[src/rtl/arb_pkg.sv]
// Shared definitions for the 4-way arbiter and its downstream transfer controller.
package arb_pkg;

    localparam int         NUM_REQ  = 4;
    localparam logic [2:0] GNT_NONE = 3'd4;

    typedef enum logic {IDLE, XFER} xfer_state_t;

    // Any grant code at or above GNT_NONE means "nobody granted".
    function automatic logic gnt_valid(input logic [2:0] gnt);
        return gnt < GNT_NONE;
    endfunction

endpackage

[src/rtl/arb_beat_cnt.sv]
// Loadable down-counter tracking the beats remaining in the current burst.
module arb_beat_cnt #(
    parameter int LENW = 4
) (
    input  logic            clk,
    input  logic            rst_n,
    input  logic            load,
    input  logic [LENW-1:0] load_val,
    input  logic            dec,
    output logic [LENW-1:0] cnt,
    output logic            is_zero
);

    // NOTE: sequential state uses non-blocking assignments so every flop sees pre-edge values.
    always_ff @(posedge clk or negedge rst_n) begin
        if (!rst_n) begin
            cnt <= '0;
        end else if (load) begin
            cnt <= load_val;
        end else if (dec && !is_zero) begin
            cnt <= cnt - 1'b1;
        end
    end

    assign is_zero = (cnt == '0);

endmodule

[src/rtl/arb_xfer_ctrl.sv]
// Locks onto the arbiter's granted requester and streams its burst to one
// valid/ready output port, acknowledging each consumed beat back to the source.
module arb_xfer_ctrl
    import arb_pkg::*;
#(
    parameter int DW   = 32,
    parameter int LENW = 4
) (
    input  logic            clk,
    input  logic            rst_n,
    input  logic [2:0]      gnt_id,
    input  logic [DW-1:0]   data0,
    input  logic [DW-1:0]   data1,
    input  logic [DW-1:0]   data2,
    input  logic [DW-1:0]   data3,
    input  logic [LENW-1:0] len0,
    input  logic [LENW-1:0] len1,
    input  logic [LENW-1:0] len2,
    input  logic [LENW-1:0] len3,
    output logic            out_valid,
    output logic [DW-1:0]   out_data,
    output logic [1:0]      out_src,
    output logic            out_last,
    input  logic            out_ready,
    output logic            ack0,
    output logic            ack1,
    output logic            ack2,
    output logic            ack3,
    output logic            busy
);

    xfer_state_t          state;
    logic [1:0]           src;
    logic [LENW-1:0]      beats_left;
    logic                 is_zero;
    logic                 capture;
    logic                 fire;
    logic [LENW-1:0]      len_sel;
    logic [NUM_REQ-1:0]   ack_vec;

    assign capture = (state == IDLE) && gnt_valid(gnt_id);
    assign fire    = (state == XFER) && out_ready;

    always_ff @(posedge clk or negedge rst_n) begin
        if (!rst_n) begin
            state <= IDLE;
            src   <= '0;
        end else begin
            unique case (state)
                IDLE: begin
                    if (gnt_valid(gnt_id)) begin
                        src   <= gnt_id[1:0];
                        state <= XFER;
                    end
                end
                XFER: begin
                    if (out_ready && is_zero) begin
                        state <= IDLE;
                    end
                end
            endcase
        end
    end

    // Length is picked by the incoming grant; it only reaches the counter's load port.
    // NOTE: every combinational output gets a default first so no latch is inferred.
    always_comb begin
        len_sel  = len0;
        out_data = data0;
        case (gnt_id[1:0])
            2'd1:    len_sel = len1;
            2'd2:    len_sel = len2;
            2'd3:    len_sel = len3;
            default: len_sel = len0;
        endcase
        case (src)
            2'd1:    out_data = data1;
            2'd2:    out_data = data2;
            2'd3:    out_data = data3;
            default: out_data = data0;
        endcase
    end

    arb_beat_cnt #(
        .LENW (LENW)
    ) u_beat_cnt (
        .clk      (clk),
        .rst_n    (rst_n),
        .load     (capture),
        .load_val (len_sel),
        .dec      (fire),
        .cnt      (beats_left),
        .is_zero  (is_zero)
    );

    assign out_valid = (state == XFER);
    assign busy      = (state != IDLE);
    assign out_src   = src;
    assign out_last  = (state == XFER) && (beats_left == '0);

    assign ack_vec = fire ? (NUM_REQ'(1) << src) : '0;
    assign ack0    = ack_vec[0];
    assign ack1    = ack_vec[1];
    assign ack2    = ack_vec[2];
    assign ack3    = ack_vec[3];

endmodule
[config.mk]
export PLATFORM = asap7
export DESIGN_NAME = arb_xfer_ctrl
export DESIGN_NICKNAME = d
export VERILOG_FILES = /design/src/rtl/arb_pkg.sv /design/src/rtl/arb_beat_cnt.sv /design/src/rtl/arb_xfer_ctrl.sv
export SDC_FILE = /design/constraint.sdc
export NUM_CORES = 1
export LEC_CHECK = 0
export BUFFER_PORTS_ARGS = -buffer_cell BUFx2_ASAP7_75t_R
export CAP_MARGIN = 5
export CORE_UTILIZATION = 43
export CORNER = BC
export CTS_CLUSTER_DIAMETER = 25
export CTS_CLUSTER_SIZE = 25
export DETAILED_ROUTE_END_ITERATION = 7
export HOLD_SLACK_MARGIN = 8.0
export PLACE_DENSITY = 0.87
export SKIP_CTS_REPAIR_TIMING = 1
export SLEW_MARGIN = 30
export SYNTH_ARGS = -nofsm -noshare
export SYNTH_HDL_FRONTEND = slang
export SYNTH_HIERARCHICAL = 1
export SYNTH_MINIMUM_KEEP_SIZE = 0
export SYNTH_SLANG_ARGS = --single-unit
[constraint.sdc]
# times in ps, capacitances in fF
create_clock -name clk -period 200 [get_ports clk]
set_clock_uncertainty 10 [all_clocks]
set_input_delay 20 -clock clk [delete_from_list [all_inputs] [get_ports clk]]
set_output_delay 20 -clock clk [all_outputs]
set_load 1 [all_outputs]
# Word level (Yosys, flattened, before mapping)
# Index checks and enable logic that the tools add are counted.
# totals
word_cells	30
in_bits	150
regBits	7
output_inout_bits	41
# op_classes
n_mux	8
n_eq_ne	6
n_shift	1
bitwise	1
add_sub_neg	1
reduce_logical	9
magnitude_cmp	1
# op_table
cell	n
case mux 32 bit (3 select lines)	1
two-way mux 4 bit	3
case mux 4 bit (3 select lines)	1
equality test 2 bit (second input constant)	4
logical AND 1 bit	5
equality test 2 x 1 -> 1 bit (second input constant)	2
logical NOT 4 bit	1
<< shifter 1 x 2 -> 4 bit (first input constant)	1
subtractor 4 x 1 -> 4 bit (second input constant)	1
less-than comparator 3 bit (second input constant)	1
two-way mux 1 bit	2
case mux 1 bit (2 select lines)	1
AND reduction 2 bit	1
nonzero test 2 bit	1
logical NOT 1 bit	1
NOT 1 bit	1

# Depth between registers and ports, before layout
# Gate-level depths: netlist of run 1.
# logic_depth
depth_word	5
ltp_mapped	6
ltp_nobuf	5

# Cells and area by module
# The synthesis of run 1 kept the hierarchy.
# by_module_without_submodules
mod	seq_area_each_um2	instances	cells_per_inst	area_per_inst_um2
arb_xfer_ctrl	1.137	1	299	27.440
arb_beat_cnt	1.516	1	28	3.878

# Least setup slack after synthesis of run 1
# OpenSTA, ideal clock, no wires.
# synth_path
kind	reg2reg
start	reg state, in the netlist busy
end	reg u_beat_cnt.cnt[1]
arrival_time_ps	144.2
n_path_buf	0
synth_period_minus_slack_ps	169.1
setup_slack_ps	30.9
path_stages_with_launch	6
setup_ps	15.0
required_ps	175.0
cell_sequence	DFFASRHQNx1 -> INVx2 -> NOR2x1 -> INVx1 -> OA31x2 -> AO32x1
# synth_between
elab_chain_cells	3
word_cells_on_any_way	6
classes_between	mux (1); bitwise (1); reduce/logical (4)
# synth_lines
item	line	rtl
start, declared	arb_xfer_ctrl.sv:32	xfer_state_t state;
start signal, assigned	arb_xfer_ctrl.sv:46	state <= IDLE;
start signal, assigned	arb_xfer_ctrl.sv:53	state <= XFER;
start signal, assigned	arb_xfer_ctrl.sv:58	state <= IDLE;
NOT 1 bit (no line) *	-	
logical AND 1 bit *	arb_xfer_ctrl.sv:41	assign capture = (state == IDLE) && gnt_valid(gnt_id);
via capture	arb_xfer_ctrl.sv:36	logic capture;
two-way mux 4 bit / nonzero test 2 bit (equally long branches)	-	
end signal, assigned	arb_beat_cnt.sv:19	cnt <= load_val;
end signal, assigned	arb_beat_cnt.sv:21	cnt <= cnt - 1'b1;
end, declared	arb_beat_cnt.sv:10	output logic [LENW-1:0] cnt,
# The timed path passes the listed nets; every way through them passes the cells marked *.
# A chain may end at the register's enable or synchronous reset.

# Final worst setup path of run 1
# layout_path
start	reg src[1], in the netlist out_src[1]
end	out out_data[28]
# layout_between
elab_chain_cells	2
word_cells_on_any_way	4
classes_between	eq/ne (3); mux (1)
# layout_lines
item	line	rtl
start, declared	arb_xfer_ctrl.sv:33	logic [1:0] src;
start signal, assigned	arb_xfer_ctrl.sv:52	src <= gnt_id[1:0];
equality test 2 bit / equality test 2 x 1 -> 1 bit (equally long branches)	arb_xfer_ctrl.sv:76	case (src)
case mux 32 bit (3 select lines) *	arb_xfer_ctrl.sv:76	
end, declared	arb_xfer_ctrl.sv:21	output logic [DW-1:0] out_data,
# Mark *: on every way between the ends. The rest lies on a longest branch, timed or not.

==> summary.md, run 1 <==
| Metric | Value |
|---|---|
| Status | finished with violations |
| Failing checks | negative setup slack |
| Number of global-route vias before repair | around 3400 |
| Worst-Margin Slew | 71.7 ps |
| XOR/XNOR share of the synthesized area | 0% |
| VDD IR max | a little over 9000 uV |
| Rows | 31 |
| Vias/cell | 6.02 |
| Slowest CP cell | DFFASRHQNx1 |
| Die Height | 10.5 um |
| Ant diodes | 0 |
| GR Util M4 | 4.96% |
| Pin count of the biggest net entering global routing | 36 |
| Root Buffer | BUFx2 |
| Final WS setup | -12.1 ps |
| Maxcap violations | 0 |
| Unique masters post-synth | 27 |
| First-pass GRT wire length | 1470 um |
| Post-Syn Area | 31.3 sq um |
| Post-synth top area cell | OA211x2 |
| Placed Area | 45.6 sq um |
| Simple-gate share of the synthesized area | 38.3% |
| Cell total after placement | 568 |
| Clock Sinks | 7 |
| Final Cell Area | 48.5 sq um |
| Top cells by count, synth | 83 x INVx1, 73 x NAND2x1, 72 x OA211x2, 20 x NOR2x2, 18 x NOR2x1 |
| Seq/Total Area, Yosys | 8.47% |
| Final hold slack | 11.2 ps |
| Maximum level of the CTS H-tree | 1 |
| FF+latch count, synth | 7 |
| Port bufs | 190 |
| ANT nets after route | 0 |
| DR WL/cell | 1.70 um |
| Max Slew Vio Count | 0 |
| Later-pin clock latency in the skew report | 27 ps |
| Syn Area/Cell | approximately 0.096 sq um |
| Top delay family on crit path | flip-flops |
| Grt ovf | 0 |
| Clock Tree Buf Depth | 2 |
| Minimum clock period | approximately 210 ps |
| Core footprint | 71.0 sq um |
| Largest cells by area after synthesis | OA211x2 27%, NAND2x1 20%, INVx1 12% |
| CP max FO | 35 |
| DRT Wirelength | 1000 um |
| Final Hold Fails | 0 |
| Die X | 10.5 um |
| Num ports | around 190 |
| Layout cell share with drive strength beyond 1 | 61.5% |
| Crit Path Category | reg2out |
| # DRC | 0 |
| Dpl hpwl | 803 um |
| Final setup viols | 33 |
| Total power | roughly 0.0018 W |
| GR Util All Layers | 10.1% |
| Synth Flop Type | DFFASRHQNx1 |
| Final cell utilization of the core | 68.3% |
| CP endpoint kind | primary output |
| Critical-path cell list | INVx3, OA211x2, NOR2x1, BUFx2 |
| Crit-path max cell delay | 50 ps |
| Via count | 3544 |
| Clk slew on worst S/H paths | between 10 and 15 ps |
| Largest family of logic cells by synthesized area | simple AND/OR/NAND/NOR gates |
| Post-synthesis compound-gate area fraction | 32.1% |
| Most frequent cell after synthesis | INVx1 |
| Fraction of the mapped netlist area in adder cells | 0% |
| Starting density of the core | 44.1% |
| Buf/Inv on CP | 2 |
| FMAX | 4720 MHz |
| Routability cong. | ~0.53 |
| Number of buffers created by CTS | 3 |
| Fraction of registers with async set/reset | 100% |
| Unrepaired setup endpoints after global routing | true |
| Post-synth top area share | 26.8% |
| Static Leak | approximately 30 nW |
| Pre-antenna DRT Iters | 3 |
| M2 global-route usage | between 20% and 30% |
| Area grow syn2layout | 54.8% |
| CTS tree | done |
| Total Nets Final | 678 |
| Initial DRC count | 89 |
| Power Dens Cells | 36700 nW/um^2 |
| Synth Warn # | 33 |
| Most used routing layer | M2 |
| Finished Layout Cells | 589 |
| Arrival @ worst endpoint | 182 ps |
| Hold Crit Class | in2async |
| Req. time, crit path | 170 ps |
| Final period util | 106% |
| Worst rel slew slack | 77.6% |
| Post-Syn Instances | 327 |
| M3 Use GR | approximately a fifth |
| DIE AREA | between 100 and 150 sq um |
| CP startpoint kind | flop |
-- final timing paths --
kind	slack, ps	cells past startpoint	start	endpoint
max in group asynchronous	156	4	rst_n	out_src[0]
min in group clk	13	3	out_ready	busy
hold / removal	11	4	rst_n	u_beat_cnt/cnt[2]
hold reg to reg	37	1	busy	busy
setup / recovery	-12	4	out_src[1]	out_data[28]
setup reg to reg	22	5	busy	u_beat_cnt/cnt[1]
-- per-stage QoR --
stage,setup TNS (ps),setup slack (ps)
2_1_floorplan,0,30.9
3_3_place_gp,0,22.8
3_5_place_dp,0,19.9
4_1_cts,-253,-11.0
5_1_grt,-425,-17.2
6_report,-251,-12.1
-- report_power, final --
part,internal [W],switching [W]
logic,0.000883,0.000717
clock network,0.0000263,0.0000193
registers,0.0000933,0.0000400
total,0.00100,0.000776
-- cell usage in the layout (no fill, tap or decap) --
| cell | n |
|---|---|
| AND2x2 | 1 |
| AND3x1 | 5 |
| AND4x2 | 1 |
| AO21x1 | 3 |
| AO222x2 | 1 |
| AO22x1 | 1 |
| AO32x1 | 1 |
| AOI211x1 | 1 |
| AOI22x1 | 1 |
| BUFx12f | 6 |
| BUFx2 | 195 |
| BUFx3 | 10 |
| BUFx4 | 5 |
| BUFx4f | 1 |
| BUFx6f | 3 |
| DFFASRHQNx1 | 7 |
| INVx1 | 83 |
| INVx2 | 2 |
| INVx3 | 1 |
| NAND2x1 | 71 |
| NAND2x2 | 2 |
| NOR2x1 | 18 |
| NOR2x2 | 20 |
| OA211x2 | 72 |
| OA21x2 | 2 |
| OA31x2 | 2 |
| OR3x1 | 3 |
| OR4x1 | 1 |
| OR5x1 | 1 |
| TIEHIx1 | 7 |
-- metal layers --
layer | vias to the layer above | wire length, um
M1 | 1441 | -
M2 | 1718 | 327
M3 | 306 | 446
M4 | 79 | 158
M5 | 0 | 69
M6 | 0 | 0
M7 | - | 0
-- layout make-up --
| class | instances | area [sq um] |
|---|---|---|
| tie | 7 | 0.306 |
| timing repair buffer | 216 | 17.4 |
| sequential | 7 | 2.65 |
| multi-input combinational | 207 | 22.2 |
| fill | 400 | 22.5 |
| clock buffer | 4 | 0.292 |
| inverter | 86 | 3.82 |
| tap | 62 | 1.81 |
-- tightest hold or removal path: stages --
cell   delay, ps
BUFx2         10
BUFx2         11
BUFx2         11
BUFx2         18
-- state kept, by name, indices dropped and copies added (netlist names) --
register / count
u_beat_cnt/cnt: 4
out_src: 2
busy: 1
-- cells by family after synthesis --
kind of cell,Yosys count
AND/OR/NAND/NOR,123
buffers and inverters,111
flip-flops,7
other,2
AO/OA/AOI/OAI,84
Note: power is estimated with default switching activity, not from simulation.
==> run 2: changes to the inputs <==
- CORE_UTILIZATION: 43 -> 41
- PLACE_DENSITY: 0.87 -> 0.86
- SYNTH_HIERARCHICAL: 1 -> not set
- SYNTH_MINIMUM_KEEP_SIZE: 0 -> not set
==> run 2 against run 1 <==
  * The flow still finishes with violations (negative setup slack)
  * Synthesized cell count decreased by 12%
  * Via count up 0.31%
  * Worst setup slack got worse by 5.9 ps
  * Register-to-register slack improved by 8 ps
  * Synthesized area is 10% lower
  * Core utilization rose by 0.48 points
  * Final cell count down 6.3%
  * Global-route usage increased by 1.2 points
==> summary.md, run 2 <==
| Metric | Value |
|---|---|
| Synth Warn # | 1 (was 33) |
| Unrepaired setup endpoints after global routing | true (unchanged) |
| Root Buffer | BUFx2 (unchanged) |
| DRT Wirelength | 1080 um (was 1000 um) |
| Reg with most FFs | u_beat_cnt.cnt (was u_beat_cnt/cnt) |
| CP max FO | 12 (was 35) |
| Post-Syn Area | 28.1 sq um (was 31.3 sq um) |
| Syn Area/Cell | 0.0976 sq um (was 0.0958 sq um) |
| Failing checks | negative setup slack (unchanged) |
| Arrival @ worst endpoint | 188 ps (was 182 ps) |
| Crit Path Category | reg2out (unchanged) |
| Routability cong. | 0.546 (was 0.534) |
| Final WS setup | -17.9 ps (was -12.1 ps) |
| Vias/cell | 6.44 (was 6.02) |
| Dpl hpwl | 863 um (was 803 um) |
| VDD IR max | 7880 uV (was 9070 uV) |
| Maxcap violations | 0 (unchanged) |
| Pin count of the biggest net entering global routing | 48 (was 36) |
| Reg power frac | 6.9% (was 7.5%) |
| Fraction of the mapped netlist area in adder cells | 0% (unchanged) |
| Final setup viols | 33 (unchanged) |
| Static Leak | 31.9 nW (was 30.1 nW) |
| Total Nets Final | 643 (was 678) |
| Starting density of the core | 42.3% (was 44.1%) |
| Switching share of power | 37.7% (was 43.6%) |
| GR Util All Layers | 11.3% (was 10.1%) |
| Int Pwr | 0.000991 W (was 0.00100 W) |
| Num ports | 191 (unchanged) |
| CTS tree | done (unchanged) |
| Via count | 3555 (was 3544) |
| Clock Tree Buf Depth | 2 (unchanged) |
| Top cells by count, synth | 70 x AO21x1, 68 x AND2x2, 35 x OR2x2, 32 x OA21x2, 13 x BUFx2 (was 83 x INVx1, 73 x NAND2x1, 72 x OA211x2, 20 x NOR2x2, 18 x NOR2x1) |
| FMAX | 4590 MHz (was 4720 MHz) |
| Req. time, crit path | 170 ps (about the same) |
| Power share of the clock group | 2.9% (was 2.6%) |
| Die X | 10.3 um (was 10.5 um) |
| Power Dens Cells | 34800 nW/um^2 (was 36700 nW/um^2) |
| Core footprint | 66.5 sq um (was 71.0 sq um) |
| Maximum level of the CTS H-tree | 1 (unchanged) |
| XOR/XNOR share of the synthesized area | 0.571% (was 0%) |
| Routed length on M2 | 351 um (was 327 um) |
| Share of power burned in combinational logic | 90.2% (was 89.9%) |
| Fillers | 381 (was 400) |
| Synth Flop Type | DFFASRHQNx1 (unchanged) |
| Minimum clock period | 218 ps (was 212 ps) |
| Later-pin clock latency in the skew report | 28 ps (was 27 ps) |
| CP endpoint kind | primary output (unchanged) |
| Simple-gate share of the synthesized area | 39.0% (was 38.3%) |
| Largest cells by area after synthesis | AO21x1 22%, AND2x2 21%, OA21x2 12% (was OA211x2 27%, NAND2x1 20%, INVx1 12%) |
| Largest register FFs | 4 (unchanged) |
| Layout cell share with drive strength beyond 1 | 75.6% (was 61.5%) |
| CP startpoint kind | flop (unchanged) |
| Post-Syn Instances | 288 (was 327) |
| FF+latch count, synth | 7 (unchanged) |
| Seq/Total Area, Yosys | 9.44% (was 8.47%) |
| Grt ovf | 0 (unchanged) |
| Commonest cells after routing, fill and taps aside | 200 x BUFx2, 70 x AO21x1, 66 x AND2x2 (was 195 x BUFx2, 83 x INVx1, 72 x OA211x2) |
| Number of global-route vias before repair | 3233 (was 3381) |
| DIE AREA | 106 sq um (was 111 sq um) |
| Largest family of logic cells by synthesized area | compound AO/OA/AOI/OAI gates (was simple AND/OR/NAND/NOR gates) |
| ANT nets after route | 0 (unchanged) |
| Most common cell after layout, fill and taps aside | BUFx2 (unchanged) |
| Initial DRC count | 39 (was 89) |
| Fraction of registers with async set/reset | 100% (unchanged) |
| First-pass GRT wire length | 1570 um (was 1470 um) |
| Ant diodes | 0 (unchanged) |
| Port bufs | 190 (unchanged) |
| Worst-Margin Slew | 70.0 ps (was 71.7 ps) |
| DR WL M3 | 460 um (was 446 um) |
| Final hold slack | 11.6 ps (was 11.2 ps) |
| Final period util | 109% (was 106%) |
| Max Slew Vio Count | 0 (unchanged) |
| Post-synth top area share | 21.8% (was 26.8%) |
| Sw power | 0.000599 W (was 0.000776 W) |
| Hold Crit Class | in2reg (was in2async) |
| Pre-antenna DRT Iters | 3 (unchanged) |
| Clk slew on worst S/H paths | 11 ps (about the same) |
| Post-synthesis compound-gate area fraction | 41.4% (was 32.1%) |
| Worst rel slew slack | 78.1% (was 77.6%) |
| Setup tns final | -533 ps (was -251 ps) |
| DR WL M4 | 188 um (was 158 um) |
| Worst hold path cell count | 3 |
| Unique masters post-synth | 31 (was 27) |
| DR WL/cell | 1.95 um (was 1.70 um) |
| Die Height | 10.3 um (was 10.5 um) |
| Worst R2R Path Depth | 4 (was 5) |
| Rows | 30 (was 31) |
| Total power | 0.00159 W (was 0.00178 W) |
| Clock Sinks | 7 (unchanged) |
| Most frequent cell after synthesis | AO21x1 (was INVx1) |
| Status | finished with violations (unchanged) |
| Post-synth top area cell | AO21x1 (was OA211x2) |
| Area grow syn2layout | 62.7% (was 54.8%) |
| Final Hold Fails | 0 (unchanged) |
| # DRC | 0 (unchanged) |
| Number of buffers created by CTS | 3 (unchanged) |
run 2: path summary, 6_finish.rpt:
path                                   startpoint  slack (ps)                 to
worst min-delay path                    gnt_id[0]          12  u_beat_cnt.cnt[0]
worst min register to register  u_beat_cnt.cnt[3]          44  u_beat_cnt.cnt[3]
worst max register to register  u_beat_cnt.cnt[2]          30  u_beat_cnt.cnt[0]
min in group asynchronous                   rst_n          12               busy
worst max-delay path                   out_src[0]         -18       out_data[11]
max in group asynchronous                   rst_n         156         out_src[0]
run 2: metrics by stage:
step	utilization, %	instance area, sq um	setup WS (ps)	std cells
after floorplan	-	28.4	33.2	294
after global routing	68.8	45.7	-21.5	552
after detailed placement	64.9	43.1	8.19	532
after global placement	64.9	43.1	10.8	532
final	68.8	45.7	-17.9	552
after CTS	65.3	43.4	-21.8	536
run 2: metal layers:
layer	share of wire, %	global-route usage (%)	vias up
M1	-	-	1375
M4	17	6.36	85
M7	0	0	-
M5	7.0	5.06	0
M6	0	0	0
M2	33	23.2	1744
M3	43	20.7	351
run 2: cell families after synthesis:
family | after synthesis
flip-flops | 7
AND/OR/NAND/NOR | 123
buffers and inverters | 37
XOR/XNOR | 1
other | 1
AO/OA/AOI/OAI | 119
run 2: layout make-up:
type | instances | area, sq um | area share, %
inverters | 13 | 0.642 | 1.40
clock buffers | 4 | 0.292 | 0.638
tie cells | 7 | 0.306 | 0.669
flip-flops and latches | 7 | 2.65 | 5.80
multi-input cells | 243 | 22.9 | 50.0
repair buffers | 218 | 17.2 | 37.6
well taps | 60 | 1.75 | 3.83
run 2: power groups by stage:
stage               Combinational, W  Sequential (W)  Clock [W]
finish                       0.00143        0.000109  0.0000467
global placement             0.00128        0.000117          0
floorplan                   0.000976        0.000116          0
detailed placement           0.00129        0.000119          0
CTS                          0.00130        0.000117  0.0000463
global route                 0.00149        0.000111  0.0000489
run 2: critical path, stage by stage (launching register included):
cell         delay, ps
DFFASRHQNx1         45
BUFx6f              22
BUFx12f             16
AND2x4              16
AO21x1              15
OR2x2               16
OA21x2              12
BUFx3               13
==> run 3: changes to the inputs <==
- GPL_TIMING_DRIVEN: not set -> 0
==> run 3 against run 2 <==
  * The flow still finishes with violations (negative setup slack)
  * Routed wire length decreased by 4.3%
  * Register-to-register slack worse by 6 ps
  * Critical path depth stayed put
  * Highest routed layer unchanged
==> summary.md, run 3 (synthesis results as in run 2) <==
| Metric | Value |
|---|---|
| Status | finished with violations (unchanged) |
| Failing checks | negative setup slack (unchanged) |
| VDD IR max | 8210 uV (was 7880 uV) |
| DRT Wirelength | 1030 um (was 1080 um) |
| DIE AREA | 106 sq um (unchanged) |
| Fillers | 389 (was 381) |
| Final Hold Fails | 0 (unchanged) |
| Die X | 10.3 um (unchanged) |
| Largest register FFs | 4 (unchanged) |
| Maximum level of the CTS H-tree | 1 (unchanged) |
| Crit Path Category | reg2out (unchanged) |
| Static Leak | 32.9 nW (was 31.9 nW) |
| Pre-antenna DRT Iters | 3 (unchanged) |
| Final period util | 106% (was 109%) |
| Int Pwr | 0.00102 W (was 0.000991 W) |
| DR WL/cell | 1.85 um (was 1.95 um) |
| Starting density of the core | 42.3% (unchanged) |
| Maxcap violations | 0 (unchanged) |
| Number of global-route vias before repair | 3275 (was 3233) |
| Later-pin clock latency in the skew report | 28 ps (about the same) |
| Clock Tree Buf Depth | 2 (unchanged) |
| Core footprint | 66.5 sq um (unchanged) |
| Clock Sinks | 7 (unchanged) |
| FMAX | 4730 MHz (was 4590 MHz) |
| Pre-CTS setup slack | 10.9 ps (was 8.19 ps) |
| Final WS setup | -11.4 ps (was -17.9 ps) |
| Switching share of power | 37.0% (was 37.7%) |
| First-pass GRT wire length | 1590 um (was 1570 um) |
| Final setup viols | 33 (unchanged) |
| Most common cell after layout, fill and taps aside | BUFx2 (unchanged) |
| GR Util All Layers | 11.4% (was 11.3%) |
| Via count | 3425 (was 3555) |
| Ant diodes | 0 (unchanged) |
| Power Dens Cells | 34800 nW/um^2 (about the same) |
| CTS tree | done (unchanged) |
| CP max FO | 10 (was 12) |
| Sw power | 0.000599 W (about the same) |
| Initial DRC count | 37 (was 39) |
| Pin count of the biggest net entering global routing | 11 (was 48) |
| Port bufs | 190 (unchanged) |
| Number of buffers created by CTS | 3 (unchanged) |
| Critical-path cell list | BUFx6f, INVx2, BUFx6f, BUFx6f, AO21x1, OA21x2, BUFx2 (was BUFx6f, BUFx12f, AND2x4, AO21x1, OR2x2, OA21x2, BUFx3) |
| # DRC | 0 (unchanged) |
| Share of power burned in combinational logic | 89.9% (was 90.2%) |
| Reg power frac | 7.3% (was 6.9%) |
| Area of the multi-input gates | 23.0 sq um (was 22.9 sq um) |
| Max Slew Vio Count | 0 (unchanged) |
| Slowest CP cell | DFFASRHQNx1 (unchanged) |
| ANT nets after route | 0 (unchanged) |
| Root Buffer | BUFx2 (unchanged) |
| Most used cell, CP | BUFx6f |
| Vias/cell | 6.14 (was 6.44) |
| Grt ovf | 0 (unchanged) |
| DR WL M4 | 182 um (was 188 um) |
| Clk slew on worst S/H paths | 12 ps (was 11 ps) |
| Final cell utilization of the core | 70.1% (was 68.8%) |
| Arrival @ worst endpoint | 181 ps (was 188 ps) |
| Minimum clock period | 211 ps (was 218 ps) |
| Rows | 30 (unchanged) |
| Num ports | 191 (unchanged) |
| Unrepaired setup endpoints after global routing | true (unchanged) |
| Commonest cells after routing, fill and taps aside | 203 x BUFx2, 70 x AO21x1, 64 x AND2x2 (was 200 x BUFx2, 70 x AO21x1, 66 x AND2x2) |
| Routed length on M2 | 348 um (was 351 um) |
| Routability cong. | 0.554 (was 0.546) |
| Req. time, crit path | 170 ps (about the same) |
| DR WL M3 | 428 um (was 460 um) |
| CP startpoint kind | flop (unchanged) |
| Total Nets Final | 649 (was 643) |
| Worst rel slew slack | 84.4% (was 78.1%) |
| CP endpoint kind | primary output (unchanged) |
| Area grow syn2layout | 65.9% (was 62.7%) |
| Crit-path max cell delay | 42 ps (was 45 ps) |
| Hold Crit Class | in2async (was in2reg) |
| Die Height | 10.3 um (unchanged) |
| Worst-Margin Slew | 49.8 ps (was 70.0 ps) |
| Reg with most FFs | u_beat_cnt.cnt (unchanged) |
| Storage element area | 2.65 sq um (unchanged) |
| Power share of the clock group | 2.9% (about the same) |
| Dpl hpwl | 890 um (was 863 um) |
| Layout cell share with drive strength beyond 1 | 76.1% (was 75.6%) |
run 3: per-layer routing:
metal / global-route usage, % / vias to the layer above / part of all wire (%)
M1: - / 1387 / -
M7: 0 / - / 0
M5: 4.48 / 0 / 6.9
M2: 24.9 / 1631 / 34
M3: 20.9 / 326 / 42
M4: 5.76 / 81 / 18
M6: 0 / 0 / 0
run 3: final timing paths:
check	start	to	slack, ps	depth (start not counted)
setup / recovery	out_src[0]	out_data[16]	-11	7
hold / removal	rst_n	u_beat_cnt.cnt[2]	11	4
setup reg to reg	u_beat_cnt.cnt[1]	u_beat_cnt.cnt[0]	23	4
hold reg to reg	u_beat_cnt.cnt[3]	u_beat_cnt.cnt[3]	44	2
max in group asynchronous	rst_n	out_src[0]	156	4
min in group clk	gnt_id[0]	u_beat_cnt.cnt[0]	12	3
run 3: cell type report:
cell class,count,share of cell area [%]
multi-input combinational,243,49.3
sequential,7,5.69
clock buffer,4,0.625
buffer,24,6.85
tap,60,3.75
timing repair buffer,200,31.8
inverter,13,1.34
tie,7,0.657
run 3: stage by stage:
step                      total power [W]  setup TNS [ps]  cells  hold WS, ps  area, sq um
after detailed placement          0.00144               0    544         15.1         44.0
after global routing              0.00168            -490    558         12.0         46.6
after global placement            0.00143               0    544         15.1         44.0
after CTS                         0.00149            -558    548        -22.1         44.3
final                             0.00162            -332    558         11.4         46.6
after floorplan                   0.00109               0    294        -6.90         28.4
run 3: worst max-delay path: cells and delay by family, from the launching register on:
kind	cells	cell delay, ps
AOI/OAI and AO/OA	2	34
DFF	1	42
buffers and inverters	5	75
run 3: power by group through the flow:
stage	registers [W]	clock network, W	logic [W]
after floorplan	0.000116	0	0.000976
after global placement	0.000120	0	0.00131
after detailed placement	0.000121	0	0.00132
after CTS	0.000120	0.0000462	0.00132
after global routing	0.000118	0.0000488	0.00151
final	0.000118	0.0000466	0.00146
